File: src/rtl/gameover_overlay_ctrl.sv
// gameover_overlay_ctrl
// Places the game-over banner sprite over the background pixel stream and
// runs the game-over sequence: PLAY -> BLINK -> SHOW -> RESTART -> PLAY.
// Beam coordinates are turned into banner-local ROM coordinates in stage 1.
// The ROM returns its colour combinationally, and stage 2 composites it.
// The input-to-output latency is 2 cycles.
// Optional macro DIM_BG_EN halves the background outside PLAY.
//
// state   | meaning
// --------+-----------------------------------------------------------
// PLAY    | normal play, banner hidden, waiting for game_over rising edge
// BLINK   | banner blinks once per BLINK_FRAMES frames, BLINK_TOGGLES times
// SHOW    | banner steady, start_btn accepted after LOCK_FRAMES frames
// RESTART | single-cycle restart pulse, banner cleared
module gameover_overlay_ctrl #(
    parameter int BANNER_X0     = 192,
    parameter int BANNER_Y0     = 224,
    parameter int BANNER_W      = 256,
    parameter int BANNER_H      = 32,
    parameter int BLINK_FRAMES  = 30,
    parameter int BLINK_TOGGLES = 6,
    parameter int LOCK_FRAMES   = 120
) (
    input  logic       clk_i,
    input  logic       rst_i,
    input  logic [9:0] hcount_i,
    input  logic [9:0] vcount_i,
    input  logic       video_on_i,
    input  logic       frame_tick_i,
    input  logic       game_over_i,
    input  logic       start_btn_i,
    input  logic [7:0] bg_r_i,
    input  logic [7:0] bg_g_i,
    input  logic [7:0] bg_b_i,
    output logic [9:0] spr_x_o,
    output logic [9:0] spr_y_o,
    input  logic [7:0] spr_r_i,
    input  logic [7:0] spr_g_i,
    input  logic [7:0] spr_b_i,
    input  logic       spr_a_i,
    output logic [7:0] out_r_o,
    output logic [7:0] out_g_o,
    output logic [7:0] out_b_o,
    output logic       out_de_o,
    output logic       restart_o,
    output logic [1:0] state_o
);

    typedef enum logic [1:0] {
        ST_PLAY    = 2'd0,
        ST_BLINK   = 2'd1,
        ST_SHOW    = 2'd2,
        ST_RESTART = 2'd3
    } state_t;

    localparam int FW = $clog2(BLINK_FRAMES + 1);
    localparam int TW = $clog2(BLINK_TOGGLES + 1);
    localparam int LW = $clog2(LOCK_FRAMES + 1);

    localparam logic [9:0]    X_LO        = 10'(BANNER_X0);
    localparam logic [9:0]    X_HI        = 10'(BANNER_X0 + BANNER_W - 1);
    localparam logic [9:0]    Y_LO        = 10'(BANNER_Y0);
    localparam logic [9:0]    Y_HI        = 10'(BANNER_Y0 + BANNER_H - 1);
    localparam logic [FW-1:0] FRAME_LAST  = FW'(BLINK_FRAMES - 1);
    localparam logic [TW-1:0] TOGGLE_LAST = TW'(BLINK_TOGGLES - 1);
    localparam logic [LW-1:0] LOCK_MAX    = LW'(LOCK_FRAMES);

    state_t        state_q, state_d;
    logic [FW-1:0] frame_q, frame_d;
    logic [TW-1:0] toggle_q, toggle_d;
    logic [LW-1:0] lock_q, lock_d;
    logic          visible_q, visible_d;
    // The first frame_tick in BLINK only turns the banner on; blink timing
    // starts from that tick.
    logic          started_q, started_d;
    logic          go_prev_q, start_prev_q;

    logic          in_win;
    logic          in_win_q, de1_q;
    logic [7:0]    bg1_r_q, bg1_g_q, bg1_b_q;
    logic [9:0]    spr_x_q, spr_y_q;
    logic          dim;
    logic [7:0]    out_r_d, out_g_d, out_b_d;
    logic [7:0]    out_r_q, out_g_q, out_b_q;
    logic          out_de_q;

    wire go_rise    = game_over_i & ~go_prev_q;
    wire start_rise = start_btn_i & ~start_prev_q;

    // FSM and counter registers. Edge detectors reload the current level on
    // reset, so an input held high through reset does not create an edge.
    always_ff @(posedge clk_i) begin
        if (rst_i) begin
            state_q      <= ST_PLAY;
            frame_q      <= '0;
            toggle_q     <= '0;
            lock_q       <= '0;
            visible_q    <= 1'b0;
            started_q    <= 1'b0;
            go_prev_q    <= game_over_i;
            start_prev_q <= start_btn_i;
        end else begin
            state_q      <= state_d;
            frame_q      <= frame_d;
            toggle_q     <= toggle_d;
            lock_q       <= lock_d;
            visible_q    <= visible_d;
            started_q    <= started_d;
            go_prev_q    <= game_over_i;
            start_prev_q <= start_btn_i;
        end
    end

    // Next-state logic. Visibility moves only on frame_tick, except for the
    // forced clear when a restart is taken.
    always_comb begin
        state_d   = state_q;
        frame_d   = frame_q;
        toggle_d  = toggle_q;
        lock_d    = lock_q;
        visible_d = visible_q;
        started_d = started_q;
        case (state_q)
            ST_PLAY: begin
                visible_d = 1'b0;
                if (go_rise) begin
                    state_d   = ST_BLINK;
                    frame_d   = '0;
                    toggle_d  = '0;
                    started_d = 1'b0;
                end
            end
            ST_BLINK: begin
                if (frame_tick_i) begin
                    if (!started_q) begin
                        started_d = 1'b1;
                        visible_d = 1'b1;
                    end else if (frame_q == FRAME_LAST) begin
                        frame_d   = '0;
                        visible_d = ~visible_q;
                        toggle_d  = toggle_q + 1'b1;
                        if (toggle_q == TOGGLE_LAST) begin
                            state_d   = ST_SHOW;
                            visible_d = 1'b1;
                            lock_d    = '0;
                        end
                    end else begin
                        frame_d = frame_q + 1'b1;
                    end
                end
            end
            ST_SHOW: begin
                visible_d = 1'b1;
                if (frame_tick_i && lock_q != LOCK_MAX) begin
                    lock_d = lock_q + 1'b1;
                end
                if (start_rise && lock_q == LOCK_MAX) begin
                    state_d   = ST_RESTART;
                    visible_d = 1'b0;
                end
            end
            ST_RESTART: begin
                state_d   = ST_PLAY;
                visible_d = 1'b0;
                frame_d   = '0;
                toggle_d  = '0;
                lock_d    = '0;
                started_d = 1'b0;
            end
            default: state_d = ST_PLAY;
        endcase
    end

    assign in_win = (hcount_i >= X_LO) && (hcount_i <= X_HI) &&
                    (vcount_i >= Y_LO) && (vcount_i <= Y_HI);

    // Stage 1: window test and banner-local coordinates for the ROM.
    always_ff @(posedge clk_i) begin
        if (rst_i) begin
            in_win_q <= 1'b0;
            de1_q    <= 1'b0;
            bg1_r_q  <= '0;
            bg1_g_q  <= '0;
            bg1_b_q  <= '0;
            spr_x_q  <= '0;
            spr_y_q  <= '0;
        end else begin
            in_win_q <= in_win;
            de1_q    <= video_on_i;
            bg1_r_q  <= bg_r_i;
            bg1_g_q  <= bg_g_i;
            bg1_b_q  <= bg_b_i;
            spr_x_q  <= in_win ? (hcount_i - X_LO) : 10'd0;
            spr_y_q  <= in_win ? (vcount_i - Y_LO) : 10'd0;
        end
    end

`ifdef DIM_BG_EN
    assign dim = (state_q != ST_PLAY);
`else
    assign dim = 1'b0;
`endif

    // Stage 2 mux: blanking, opaque banner pixel, or (optionally dimmed) background.
    always_comb begin
        out_r_d = 8'd0;
        out_g_d = 8'd0;
        out_b_d = 8'd0;
        if (de1_q) begin
            if (in_win_q && visible_q && spr_a_i) begin
                out_r_d = spr_r_i;
                out_g_d = spr_g_i;
                out_b_d = spr_b_i;
            end else if (dim) begin
                out_r_d = {1'b0, bg1_r_q[7:1]};
                out_g_d = {1'b0, bg1_g_q[7:1]};
                out_b_d = {1'b0, bg1_b_q[7:1]};
            end else begin
                out_r_d = bg1_r_q;
                out_g_d = bg1_g_q;
                out_b_d = bg1_b_q;
            end
        end
    end

    // Stage 2 register: composited pixel and delayed data enable.
    always_ff @(posedge clk_i) begin
        if (rst_i) begin
            out_r_q  <= '0;
            out_g_q  <= '0;
            out_b_q  <= '0;
            out_de_q <= 1'b0;
        end else begin
            out_r_q  <= out_r_d;
            out_g_q  <= out_g_d;
            out_b_q  <= out_b_d;
            out_de_q <= de1_q;
        end
    end

    assign spr_x_o   = spr_x_q;
    assign spr_y_o   = spr_y_q;
    assign out_r_o   = out_r_q;
    assign out_g_o   = out_g_q;
    assign out_b_o   = out_b_q;
    assign out_de_o  = out_de_q;
    assign restart_o = (state_q == ST_RESTART);
    assign state_o   = state_q;

endmodule

File: config.mk
export PLATFORM = ihp-sg13g2
export DESIGN_NAME = gameover_overlay_ctrl
export DESIGN_NICKNAME = d
export VERILOG_FILES = /design/src/rtl/gameover_overlay_ctrl.sv
export SDC_FILE = /design/constraint.sdc
export NUM_CORES = 1
export LEC_CHECK = 0
export BUFFER_PORTS_ARGS = -buffer_cell sg13g2_buf_4
export CAP_MARGIN = 10
export CORE_AREA = 24 24 156 159
export DETAILED_ROUTE_END_ITERATION = 8
export DIE_AREA = 0 0 180 183
export SETUP_SLACK_MARGIN = 0.1
export SLEW_MARGIN = 20
export SYNTH_ARGS = -nofsm -noshare
export SYNTH_HDL_FRONTEND = slang
export SYNTH_SLANG_ARGS = --single-unit
File: constraint.sdc
create_clock -name clk_i -period 1.17 [get_ports clk_i]
set_input_delay 0.0585 -clock clk_i [delete_from_list [all_inputs] [get_ports clk_i]]
set_output_delay 0.0585 -clock clk_i [all_outputs]
set_load 0.01 [all_outputs]
-- After elaboration in Yosys (flattened, before gate mapping)
Cells that the tools add are included.
- bits in latches: 0
- memories kept: 0
- bits in registers: 92
- output and inout bits: 48
- word-level logic and storage cells: 104
- ROM bits: 0
- input bits: 75
- bits in writable memories: 0
- bitwise operators: 7
- reductions and logical operators: 19
- mux-type cells: 35
- $mul: 0
- equality and inequality tests: 15
- $lt $le $gt $ge: 4
- shift-type cells: 0
- divide/modulo/power cells: 0
- add/sub/neg operators: 5
- operators with widths (cell ; count):
    7-bit 2-to-1 mux ; 5
    8-bit 2-to-1 mux ; 3
    7-bit case mux with 3 select lines ; 1
    10-bit by 8-bit >= comparator with 1-bit output, second input constant ; 2
    5-bit 2-to-1 mux ; 4
    10-bit by 8-bit subtractor with 10-bit output, second input constant ; 2
    5-bit case mux with 3 select lines ; 1
    2-bit != test, second input constant ; 7
    2-bit 2-to-1 mux ; 6
    3-bit 2-to-1 mux ; 4
    6-bit AND reduction ; 2
    10-bit by 8-bit less-or-equal comparator with 1-bit output, second input constant ; 1
    10-bit by 9-bit less-or-equal comparator with 1-bit output, second input constant ; 1
    3-bit case mux with 3 select lines ; 1
    2-bit case mux with 4 select lines ; 1
    7-bit by 1-bit adder with 7-bit output, second input constant ; 1
    7-bit equality test, second input constant ; 1
    1-bit logical AND ; 7
    1-bit 2-to-1 mux ; 7
    7-bit != test, second input constant ; 1
    1-bit case mux with 3 select lines ; 2
    3-bit nonzero test ; 2
    2-bit OR reduction ; 3
    5-bit by 1-bit adder with 5-bit output, second input constant ; 1
    other kinds (13) ; 19

-- Longest topological paths before layout
Gate-level depths: netlist of the first run.
- word-level depth: 6
- depth in mapped cells: 7

-- Worst setup path after synthesis of the first run
OpenSTA, ideal clock, no wires.
- kind: register to register
- start: register frame_q[0]
- end: register lock_q[6]
- stages on the path, launching flop included: 6
- period minus slack after synthesis: 1.019 ns
- library setup time: 0.119 ns
- arrival time: 0.900 ns
- slack: 0.151 ns
- cell sequence: dfrbpq_1 nand3b_1 or4_1 a22oi_1 nand2b_1 a21o_1
- longest elaborated chain between the ends: 3
- RTL lines (what ; RTL line ; RTL):
    start: declaration ; 69 ; logic [FW-1:0] frame_q, frame_d;
    start signal: assignment ; 104 ; frame_q <= frame_d;
    5-bit equality test ; 138 ; end else if (frame_q == FRAME_LAST) begin
    2-bit != test (no line) ; -- ;
    6-bit AND reduction (no line) ; -- ;
    end signal: assignment ; 106 ; lock_q <= lock_d;
    end: declaration ; 71 ; logic [LW-1:0] lock_q, lock_d;
No other way between the ends.
A chain may end at the register's enable or synchronous reset.

-- Final worst setup path of the first run
- start: register frame_q[1]
- end: register lock_q[3]
Same word-level chain as after synthesis.

==> qor.txt, run 1 <==
setup violators final -> 0
R2R Path Start -> frame_q[1]
most area-consuming cells after synthesis -> dfrbpq_1 66%, nand2_1 6.4%, a21oi_1 4.4%
Metal4 wire len -> 286 um
start point of the critical path -> frame_q[1]
fin nets -> 756
Max stage delay cell, worst path -> or4_1
mux cell area share after synthesis -> 0%
WS Path Type -> flip-flop to flip-flop
synth cell count leaders -> 92 x dfrbpq_1, 60 x nand2_1, 33 x a21oi_1
1st-pass router iterations -> 4
Max Cap Viol -> 0
reg2reg end -> lock_q[3]
Synth Flop Type -> dfrbpq_1
complex-gate fraction of the synthesized area -> 7.688%
area occupied by multi-input gates -> 2175 um2
I/O Pins -> 123
slew margin rel. -> 91.20%
violations in the final reports -> max-fanout violations
Netlist Area Pre-Place -> 6819 um2
yosys warns -> 1
GR Overflow Total -> 0
Worst Path Max Fanout -> 5
most frequent cell after synthesis -> dfrbpq_1
Global Route Usage Sum -> 6.485%
Max Freq -> 950.3 MHz
Hold WC Path Type -> primary input to flip-flop
Clock transition at path regs -> 30 ps
XOR/XNOR share of the synthesized area -> 1.490%
Root Driver -> buf_4
combinational family with the most area after synthesis -> simple AND/OR/NAND/NOR gates
sequential element share of the synthesized area -> 66.10%
DR vias -> 3189
crit share post-route -> 89.94%
fraction of layout cells with a size suffix above 1 -> 24.01%
RSZ-0062 raised after global routing -> yes
library cells used by synthesis -> 30
initial antenna violation count -> 0
post-synthesis simple-gate area fraction -> 22.09%
Layout area overhead -> 62.29%
initial DRC count -> 128
CP Launch Type -> flip-flop
P per Cell Area -> 599.8 nW/um2
GP Congestion -> 0.5615
DIE WIDTH -> 180 um
Synth top area share -> 66.10%
setup TNS after final layout -> 0 ps
synthesized flop and latch total -> 92
CTS tree -> built
max-fanout violation count -> 1
vias in the first global route -> 3491
fillers -> 840
dpl hpwl -> 11650 um
Crit. End Element -> flip-flop
row cnt -> 35
ant diodes -> 0
post-layout instance count excluding filler cells -> 683
critical path endpoint -> lock_q[3]
CP cell instances -> nand3b_1 > or4_1 > a22oi_1 > nand2_1 > a21o_1
number of buffers created by CTS -> 17
initial core utilization -> 39.04%
Mapped Cells -> 352
CP Data Required Time -> 1380 ps
final max-slew violation count -> 0
Well Taps -> 0
status -> finished with violations
routed wl Metal3 -> 6532 um
CTS max path bufs -> 2
largest net degree at the start of global routing -> 17
Worst Reg-to-Reg Cells -> 5
Final Critical Period -> 1052 ps
clk sink count -> 92
full die area -> 32940 um2
highest cell delay on the worst timing path -> 190 ps
Total Wirelength -> 15490 um
VDD IR max -> 6.433 mV
Reg area -> 4525 um2
Placed Cells -> 585
worst path arrival time -> 1260 ps
LEAKAGE -> 494.3 nW
drt wl/cell -> 22.69 um
I/O Buffers -> 122
WHS -> 26.22 ps
Core Region -> 17460 um2
DIE HEIGHT -> 183 um
dominant cell type by area after synthesis -> dfrbpq_1
DR vias/cell -> 4.669
drc violations -> 0
Worst-Skew Late Latency -> 330 ps
first-pass GRT wire length -> 24000 um
H-Tree Depth -> 4
final antenna-violating net count -> 0
Final Skew -> 7.892 ps
reg2reg setup slack -> 120 ps
endpoints failing hold -> 0
Syn Area/Cell -> 19.37 um2
wl on Metal2 -> 8676 um
measured slew at the worst slew-check pin -> 220.5 ps
[how the worst min path moves through the flow]
stage / end / depth (start not counted) / startpoint
2_1_floorplan: go_prev_q / 0 / game_over_i
3_3_place_gp: go_prev_q / 1 / game_over_i
3_5_place_dp: go_prev_q / 1 / game_over_i
4_1_cts: lock_q[4] / 4 / rst_i
5_1_grt: lock_q[4] / 4 / rst_i
6_report: lock_q[4] / 4 / rst_i
[stage by stage]
stage                     power, mW  utilization (%)  worst slack, ps  area, um2
final                         6.637            63.37            117.7      11070
after floorplan               4.514                -            151.2       7523
after global placement        4.719            53.74            44.43       9384
after global routing          6.864            63.37            1.719      11070
after detailed placement      4.724            53.74            46.10       9384
after CTS                     6.693            62.79            102.6      10970
[cells by family after synthesis]
family	count (synthesis)
compound gates	54
xor+xnor	7
buf+inv	22
flops	92
other cells	2
simple gates	175
[metal layers]
| layer | part of all wire [%] | track usage (%) | up-vias |
|---|---|---|---|
| Metal4 | 1.8 | 0.1088 | 0 |
| Metal1 | - | - | 1795 |
| Metal3 | 42 | 9.878 | 41 |
| Metal5 | 0 | 0 | - |
| Metal2 | 56 | 16.80 | 1353 |
[layout by cell type, fill, tap and decap left out, types with 2 or more instances in the layout]
cell	Yosys	final
and2_1	19	19
a22oi_1	4	4
nand2b_1	11	10
dfrbpq_2	0	10
nand2_1	60	58
tiehi	1	92
a21o_1	6	5
buf_1	14	38
tielo	1	7
inv_1	4	8
nor3_1	6	5
nor2b_1	29	29
buf_4	1	124
dlygate4sd3_1	0	69
or3_1	3	3
xor2_1	6	6
nand3b_1	3	3
nand3_1	13	13
nor4_1	3	2
nor2_1	17	14
nand2_2	1	3
buf_8	0	17
dfrbpq_1	92	82
o21ai_1	10	10
nor2_2	0	3
a21oi_1	33	33
nand4_1	6	6
[layout make-up]
type	instances	share of cell area, %
flip-flops and latches	92	40.89
tie cells	99	6.493
clock buffers	17	3.542
clock inverters	4	0.1968
repair buffers	231	29.02
inverters	4	0.1968
multi-input cells	236	19.66
[worst max-delay path, delay by kind of cell, from the launching register on]
family / cells / cell delay (ps)
AND/OR/NAND/NOR: 3 / 450
AO/OA/AOI/OAI: 2 / 300
flip-flops: 1 / 180
[power breakdown]
part	total, mW	switching, mW	internal [mW]
Sequential	4.34	0.0177	4.32
Combinational	0.497	0.178	0.320
Clock	1.80	0.757	1.04
[registers in the layout (all words and copies together), names as in the netlist]
name	count
start_prev_q	1
in_win_q	1
bg1_b_q	8
bg1_r_q	8
go_prev_q	1
visible_q	1
spr_y_o	10
bg1_g_q	8
out_g_o	8
toggle_q	3
spr_x_o	10
state_o	2
de1_q	1
started_q	1
frame_q	5
out_b_o	8
out_de_o	1
out_r_o	8
lock_q	7
[what timing repair did]
action / 4_1_cts / 5_1_grt
endpoints found under the hold margin: 67 / 0
pin swaps: 3 / 16
gates resized for setup: 5 / 16
setup buffers: 2 / 6
setup endpoints to repair: 10 / 19
hold buffers: 69 / 0
Note: power is estimated with default switching activity, not from simulation.
==> inputs of run 2 (changes only) <==
--- a/config.mk
+++ b/config.mk
@@ -10,6 +10,7 @@
 export CORE_AREA = 24 24 156 159
 export DETAILED_ROUTE_END_ITERATION = 8
 export DIE_AREA = 0 0 180 183
+export PLACE_DENSITY = 0.75
 export SETUP_SLACK_MARGIN = 0.1
 export SLEW_MARGIN = 20
 export SYNTH_ARGS = -nofsm -noshare
==> run 2 against run 1 <==
Against the previous run: the flow still finishes with violations (max-fanout violations); setup slack improved by 25 ps; cell count decreased by 0.29%; clock skew decreased by 4.0 ps; flip-flop and latch count unchanged; critical endpoint is now lock_q[5].
==> qor.txt, run 2 (synthesized netlist as in run 1, its figures left out) <==
status -> finished with violations (unchanged)
violations in the final reports -> max-fanout violations (unchanged)
LEAKAGE -> 501.1 nW (was 494.3 nW)
H-Tree Depth -> 4 (unchanged)
Finished Cell Area -> 11020 um2 (was 11070 um2)
CP Launch Type -> flip-flop (unchanged)
Final Critical Period -> 1028 ps (was 1052 ps)
initial DRC count -> 157 (was 128)
reg2reg setup slack -> 140 ps (was 120 ps)
I/O Pins -> 123 (unchanged)
Clock transition at path regs -> 30 ps (about the same)
VDD IR max -> 5.461 mV (was 6.433 mV)
R2R Path Start -> lock_q[3] (was frame_q[1])
setup TNS after final layout -> 0 ps (unchanged)
Layout area overhead -> 61.68% (was 62.29%)
measured slew at the worst slew-check pin -> 247.1 ps (was 220.5 ps)
ant diodes -> 0 (unchanged)
most common cell after layout, fill and taps aside -> buf_4 (unchanged)
Worst Setup Slack, final -> 142.4 ps (was 117.7 ps)
max-fanout violation count -> 1 (unchanged)
reg2reg end -> lock_q[5] (was lock_q[3])
RSZ-0062 raised after global routing -> yes (unchanged)
DIE WIDTH -> 180 um (unchanged)
post-layout instance count excluding filler cells -> 681 (was 683)
drc violations -> 0 (unchanged)
dpl hpwl -> 11190 um (was 11650 um)
Metal4 Use GR -> 0% (was 0.1088%)
pre-CTS setup slack -> 69.24 ps (was 46.10 ps)
Max Cap Viol -> 0 (unchanged)
clk sink count -> 92 (unchanged)
full die area -> 32940 um2 (unchanged)
Min-Delay Startpoint -> frame_tick_i (was rst_i)
Metal2 Usage GRT -> 17.63% (was 16.80%)
initial core utilization -> 39.04% (unchanged)
Hold WC Path Type -> primary input to flip-flop (unchanged)
wl on Metal2 -> 9441 um (was 8676 um)
CP Data Required Time -> 1380 ps (about the same)
Worst-Skew Late Latency -> 330 ps (about the same)
endpoints failing hold -> 0 (unchanged)
GP Congestion -> 0.5778 (was 0.5615)
final max-slew violation count -> 0 (unchanged)
drt wl/cell -> 24.17 um (was 22.69 um)
Placed Cells -> 579 (was 585)
Hold Crit Endpoint -> lock_q[2] (was lock_q[4])
number of buffers created by CTS -> 17 (unchanged)
CTS tree -> built (unchanged)
GR Overflow Total -> 0 (unchanged)
Global Route Usage Sum -> 6.760% (was 6.485%)
Root Driver -> buf_4 (unchanged)
1st-pass router iterations -> 4 (unchanged)
GRT busiest layer -> Metal2 (unchanged)
final antenna-violating net count -> 0 (unchanged)
vias in the first global route -> 3566 (was 3491)
Total Wirelength -> 16460 um (was 15490 um)
Well Taps -> 0 (unchanged)
crit share post-route -> 87.83% (was 89.94%)
routed wl Metal3 -> 6872 um (was 6532 um)
Worst Path Max Fanout -> 5 (unchanged)
first-pass GRT wire length -> 25010 um (was 24000 um)
WS Path Type -> flip-flop to flip-flop (unchanged)
worst path arrival time -> 1240 ps (was 1260 ps)
I/O Buffers -> 122 (unchanged)
Max Freq -> 973.1 MHz (was 950.3 MHz)
Worst Hold Depth -> 4 (unchanged)
P per Cell Area -> 605.5 nW/um2 (was 599.8 nW/um2)
setup violators final -> 0 (unchanged)
Area after DPL -> 9339 um2 (was 9384 um2)
CTS max path bufs -> 2 (unchanged)
Metal4 wire len -> 150 um (was 286 um)
fin nets -> 754 (was 756)
row cnt -> 35 (unchanged)
Core Region -> 17460 um2 (unchanged)
DR vias -> 3379 (was 3189)
largest net degree at the start of global routing -> 17 (unchanged)
GRT Metal3 Usage -> 10.29% (was 9.878%)
Worst Reg-to-Reg Cells -> 7 (was 5)
most frequent cells in the layout -> 124 x buf_4, 92 x tiehi, 78 x dfrbpq_1 (was 124 x buf_4, 92 x tiehi, 82 x dfrbpq_1)
Final Skew -> 3.890 ps (was 7.892 ps)
DIE HEIGHT -> 183 um (unchanged)
slew margin rel. -> 90.14% (was 91.20%)
Crit. End Element -> flip-flop (unchanged)
Pwr Total -> 6.675 mW (was 6.637 mW)
DR vias/cell -> 4.962 (was 4.669)
initial antenna violation count -> 0 (unchanged)
fraction of layout cells with a size suffix above 1 -> 25.11% (was 24.01%)
==> run 2: cell count changes in the layout (fill, tap and decap cells not counted), sizes merged <==
| cell | change |
|---|---|
| dlygate4sd3 | -3 |
| buf | +1 |
==> run 2: final cells by class <==
class,instances,area [um2]
Sequential cell,92,4532
Clock buffer,17,391.9
Tie cell,99,718.5
Inverter,4,21.77
Multi-Input combinational cell,236,2179
Clock inverter,4,21.77
Timing Repair Buffer,229,3159
Fill cell,822,6439
==> run 2: report_power, final <==
part,internal [mW],switching (mW)
sequential,4.32,0.0186
combinational,0.318,0.187
clock,1.04,0.787
total,5.68,0.992
==> run 2: metal layers <==
layer	part of all wire [%]	up-vias
Metal1	-	1793
Metal2	57	1545
Metal3	42	41
Metal4	0.91	0
Metal5	0	-
==> run 2: per-stage QoR <==
stage,utilization [%],hold slack (ps)
3_3_place_gp,53.48,158.6
5_1_grt,63.13,37.15
6_report,63.13,37.51
2_1_floorplan,-,90.73
4_1_cts,62.20,24.17
3_5_place_dp,53.48,160.2
==> run 2: worst max-delay path, stage by stage, from the launching register on <==
cell	delay, ps
dfrbpq_2	210
nand4_1	100
buf_2	110
o21ai_1	110
a22oi_1	90
buf_2	120
o21ai_1	50
a21o_1	120
==> run 2: worst max path at each step <==
stage,startpoint,to,cells past startpoint
after floorplan,frame_q[0],lock_q[6],5
after global placement,frame_q[0],lock_q[6],5
after detailed placement,frame_q[0],lock_q[3],5
after CTS,lock_q[4],lock_q[2],6
after global routing,frame_q[1],toggle_q[1],6
final,lock_q[3],lock_q[5],7
==> run 2: timing repair <==
action	in CTS	in global routing
endpoints found under the hold margin	64	0
setup buffers	2	13
pin swaps	4	14
resized for setup	4	23
hold buffers	66	0
setup endpoints to repair	8	18
==> inputs of run 3 (changes only) <==
--- a/config.mk
+++ b/config.mk
@@ -11,7 +11,7 @@
 export DETAILED_ROUTE_END_ITERATION = 8
 export DIE_AREA = 0 0 180 183
 export PLACE_DENSITY = 0.75
-export SETUP_SLACK_MARGIN = 0.1
+export SETUP_SLACK_MARGIN = 0.4
 export SLEW_MARGIN = 20
 export SYNTH_ARGS = -nofsm -noshare
 export SYNTH_HDL_FRONTEND = slang
==> run 3 against run 2 <==
Against the previous run: the flow still finishes with violations (max-fanout violations); final area up 8.7%; highest routed layer unchanged; non-clock buffer count is 35 higher; flip-flop and latch count unchanged; utilization up 5.5 points; clock power increased by 10%; global-route usage up 0.81 points; combinational power up 15%; sequential share of layout area shrank 3.3 points; routed wire length up 27%.
==> qor.txt, run 3 (synthesized netlist as in run 1, its figures left out) <==
full die area -> 32940 um2 (unchanged)
initial DRC count -> 226 (was 157)
Global Route Usage Sum -> 7.565% (was 6.760%)
Layout area overhead -> 75.68% (was 61.68%)
initial antenna violation count -> 0 (unchanged)
Worst Hold Depth -> 4 (unchanged)
Hold WC Path Type -> primary input to flip-flop (unchanged)
Crit. End Element -> flip-flop (unchanged)
reg2reg setup slack -> 30 ps (was 140 ps)
largest net degree at the start of global routing -> 17 (unchanged)
DR vias -> 3824 (was 3379)
Min-Delay Startpoint -> game_over_i (was frame_tick_i)
GP Congestion -> 0.5781 (was 0.5778)
Worst Reg-to-Reg Cells -> 5 (was 7)
drt wl/cell -> 28.77 um (was 24.17 um)
Worst-Skew Late Latency -> 340 ps (was 330 ps)
DR vias/cell -> 5.260 (was 4.962)
P per Cell Area -> 580.3 nW/um2 (was 605.5 nW/um2)
Worst Setup Slack, final -> 34.08 ps (was 142.4 ps)
initial core utilization -> 39.04% (unchanged)
most frequent cells in the layout -> 122 x buf_4, 92 x tiehi, 77 x dfrbpq_1 (was 124 x buf_4, 92 x tiehi, 78 x dfrbpq_1)
CP Data Required Time -> 1380 ps (about the same)
Worst Path Max Fanout -> 3 (was 5)
CTS max path bufs -> 2 (unchanged)
RSZ-0062 raised after global routing -> yes (unchanged)
Root Driver -> buf_4 (unchanged)
measured slew at the worst slew-check pin -> 285.1 ps (was 247.1 ps)
setup violators final -> 0 (unchanged)
violations in the final reports -> max-fanout violations (unchanged)
Hold Crit Endpoint -> toggle_q[1] (was lock_q[2])
first-pass GRT wire length -> 27950 um (was 25010 um)
LEAKAGE -> 472.5 nW (was 501.1 nW)
dpl hpwl -> 11710 um (was 11190 um)
pre-CTS setup slack -> 69.97 ps (was 69.24 ps)
DIE WIDTH -> 180 um (unchanged)
DIE HEIGHT -> 183 um (unchanged)
final max-slew violation count -> 0 (unchanged)
I/O Pins -> 123 (unchanged)
worst path arrival time -> 1350 ps (was 1240 ps)
Max Freq -> 880.3 MHz (was 973.1 MHz)
Pwr Total -> 6.951 mW (was 6.675 mW)
I/O Buffers -> 122 (unchanged)
Final Critical Period -> 1136 ps (was 1028 ps)
R2R Path Start -> frame_q[1] (was lock_q[3])
CTS tree -> built (unchanged)
final antenna-violating net count -> 0 (unchanged)
status -> finished with violations (unchanged)
vias in the first global route -> 3771 (was 3566)
Well Taps -> 0 (unchanged)
drc violations -> 0 (unchanged)
row cnt -> 35 (unchanged)
GR Overflow Total -> 0 (unchanged)
crit share post-route -> 97.09% (was 87.83%)
reg2reg end -> toggle_q[2] (was lock_q[5])
fin nets -> 789 (was 754)
H-Tree Depth -> 4 (unchanged)
fillers -> 709 (was 822)
clk sink count -> 92 (unchanged)
endpoints failing hold -> 0 (unchanged)
VDD IR max -> 10.54 mV (was 5.461 mV)
ant diodes -> 0 (unchanged)
fraction of layout cells with a size suffix above 1 -> 36.18% (was 25.11%)
max-fanout violation count -> 1 (unchanged)
Final Skew -> 10.18 ps (was 3.890 ps)
slew margin rel. -> 88.63% (was 90.14%)
CP Launch Type -> flip-flop (unchanged)
1st-pass router iterations -> 4 (unchanged)
number of buffers created by CTS -> 17 (unchanged)
WS Path Type -> flip-flop to flip-flop (unchanged)
Clock transition at path regs -> 40 ps (was 30 ps)
Max Cap Viol -> 0 (unchanged)
most common cell after layout, fill and taps aside -> buf_4 (unchanged)
Total Wirelength -> 20920 um (was 16460 um)
Core Region -> 17460 um2 (unchanged)
==> run 3: cell types whose count changed in the layout (fill, tap and decap cells not counted), moves of 2 or more <==
| cell | change |
|---|---|
| buf_8 | +15 |
| nand2_1 | -30 |
| buf_1 | +18 |
| buf_16 | +2 |
| nor2_2 | +5 |
| a21oi_2 | +24 |
| buf_4 | -2 |
| nand2_2 | +30 |
| buf_2 | +12 |
| a21oi_1 | -24 |
| nor2_1 | -5 |
==> run 3: worst max-delay path by stage <==
stage               startpoint     endpoint  slack (ps)
finish              frame_q[1]  toggle_q[2]          30
floorplan           frame_q[1]    lock_q[6]         160
global placement    frame_q[2]    lock_q[6]          90
global route        frame_q[1]  toggle_q[2]         -50
detailed placement  frame_q[2]  toggle_q[2]          70
CTS                 frame_q[1]    lock_q[5]         150
==> run 3: worst max-delay path: stages (launching register included) <==
cell and delay (ps):
dfrbpq_2 180, nand3b_1 170, o21ai_1 230, nand4_1 190, or3_1 190, a21oi_2 60
==> run 3: power breakdown <==
part | internal [mW] | total, mW | switching (mW)
Clock | 1.15 | 2.02 | 0.876
Combinational | 0.351 | 0.581 | 0.230
Sequential | 4.32 | 4.35 | 0.0231
Total | 5.82 | 6.95 | 1.13
==> run 3: what timing repair did <==
action,CTS,global route
cloned,0,0
pin swaps,23,50
hold buffers,67,0
endpoints found under the setup margin,45,46
resized for setup,44,85
setup buffers,24,22
endpoints found under the hold margin,67,0
==> run 3: metrics by stage <==
step                      util [%]  setup TNS, ps  area, um2  cells  hold slack, ps
after floorplan                  -              0       7586    449           90.73
after CTS                    65.08              0      11370    705           12.71
after global routing         68.59         -52.82      11980    727           25.35
after global placement       53.74              0       9384    582           158.7
final                        68.59              0      11980    727           26.40
after detailed placement     53.74              0       9384    582           160.2
==> run 3: layout make-up <==
| class | instances | area [um2] | share of cell area, % |
|---|---|---|---|
| Inverter | 4 | 21.77 | 0.1818 |
| Tie cell | 99 | 718.5 | 5.998 |
| Multi-Input combinational cell | 236 | 2460 | 20.54 |
| Clock inverter | 4 | 21.77 | 0.1818 |
| Sequential cell | 92 | 4534 | 37.85 |
| Clock buffer | 28 | 471.7 | 3.938 |
| Timing Repair Buffer | 264 | 3750 | 31.31 |
==> run 3: per-layer routing <==
| layer | vias to the layer above | routed length (um) | track usage, % |
|---|---|---|---|
| Metal2 | 1815 | 12050 | 20.42 |
| Metal4 | 0 | 663 | 0 |
| Metal3 | 125 | 8206 | 11.00 |
| Metal5 | - | 0 | 0 |
| Metal1 | 1884 | - | - |
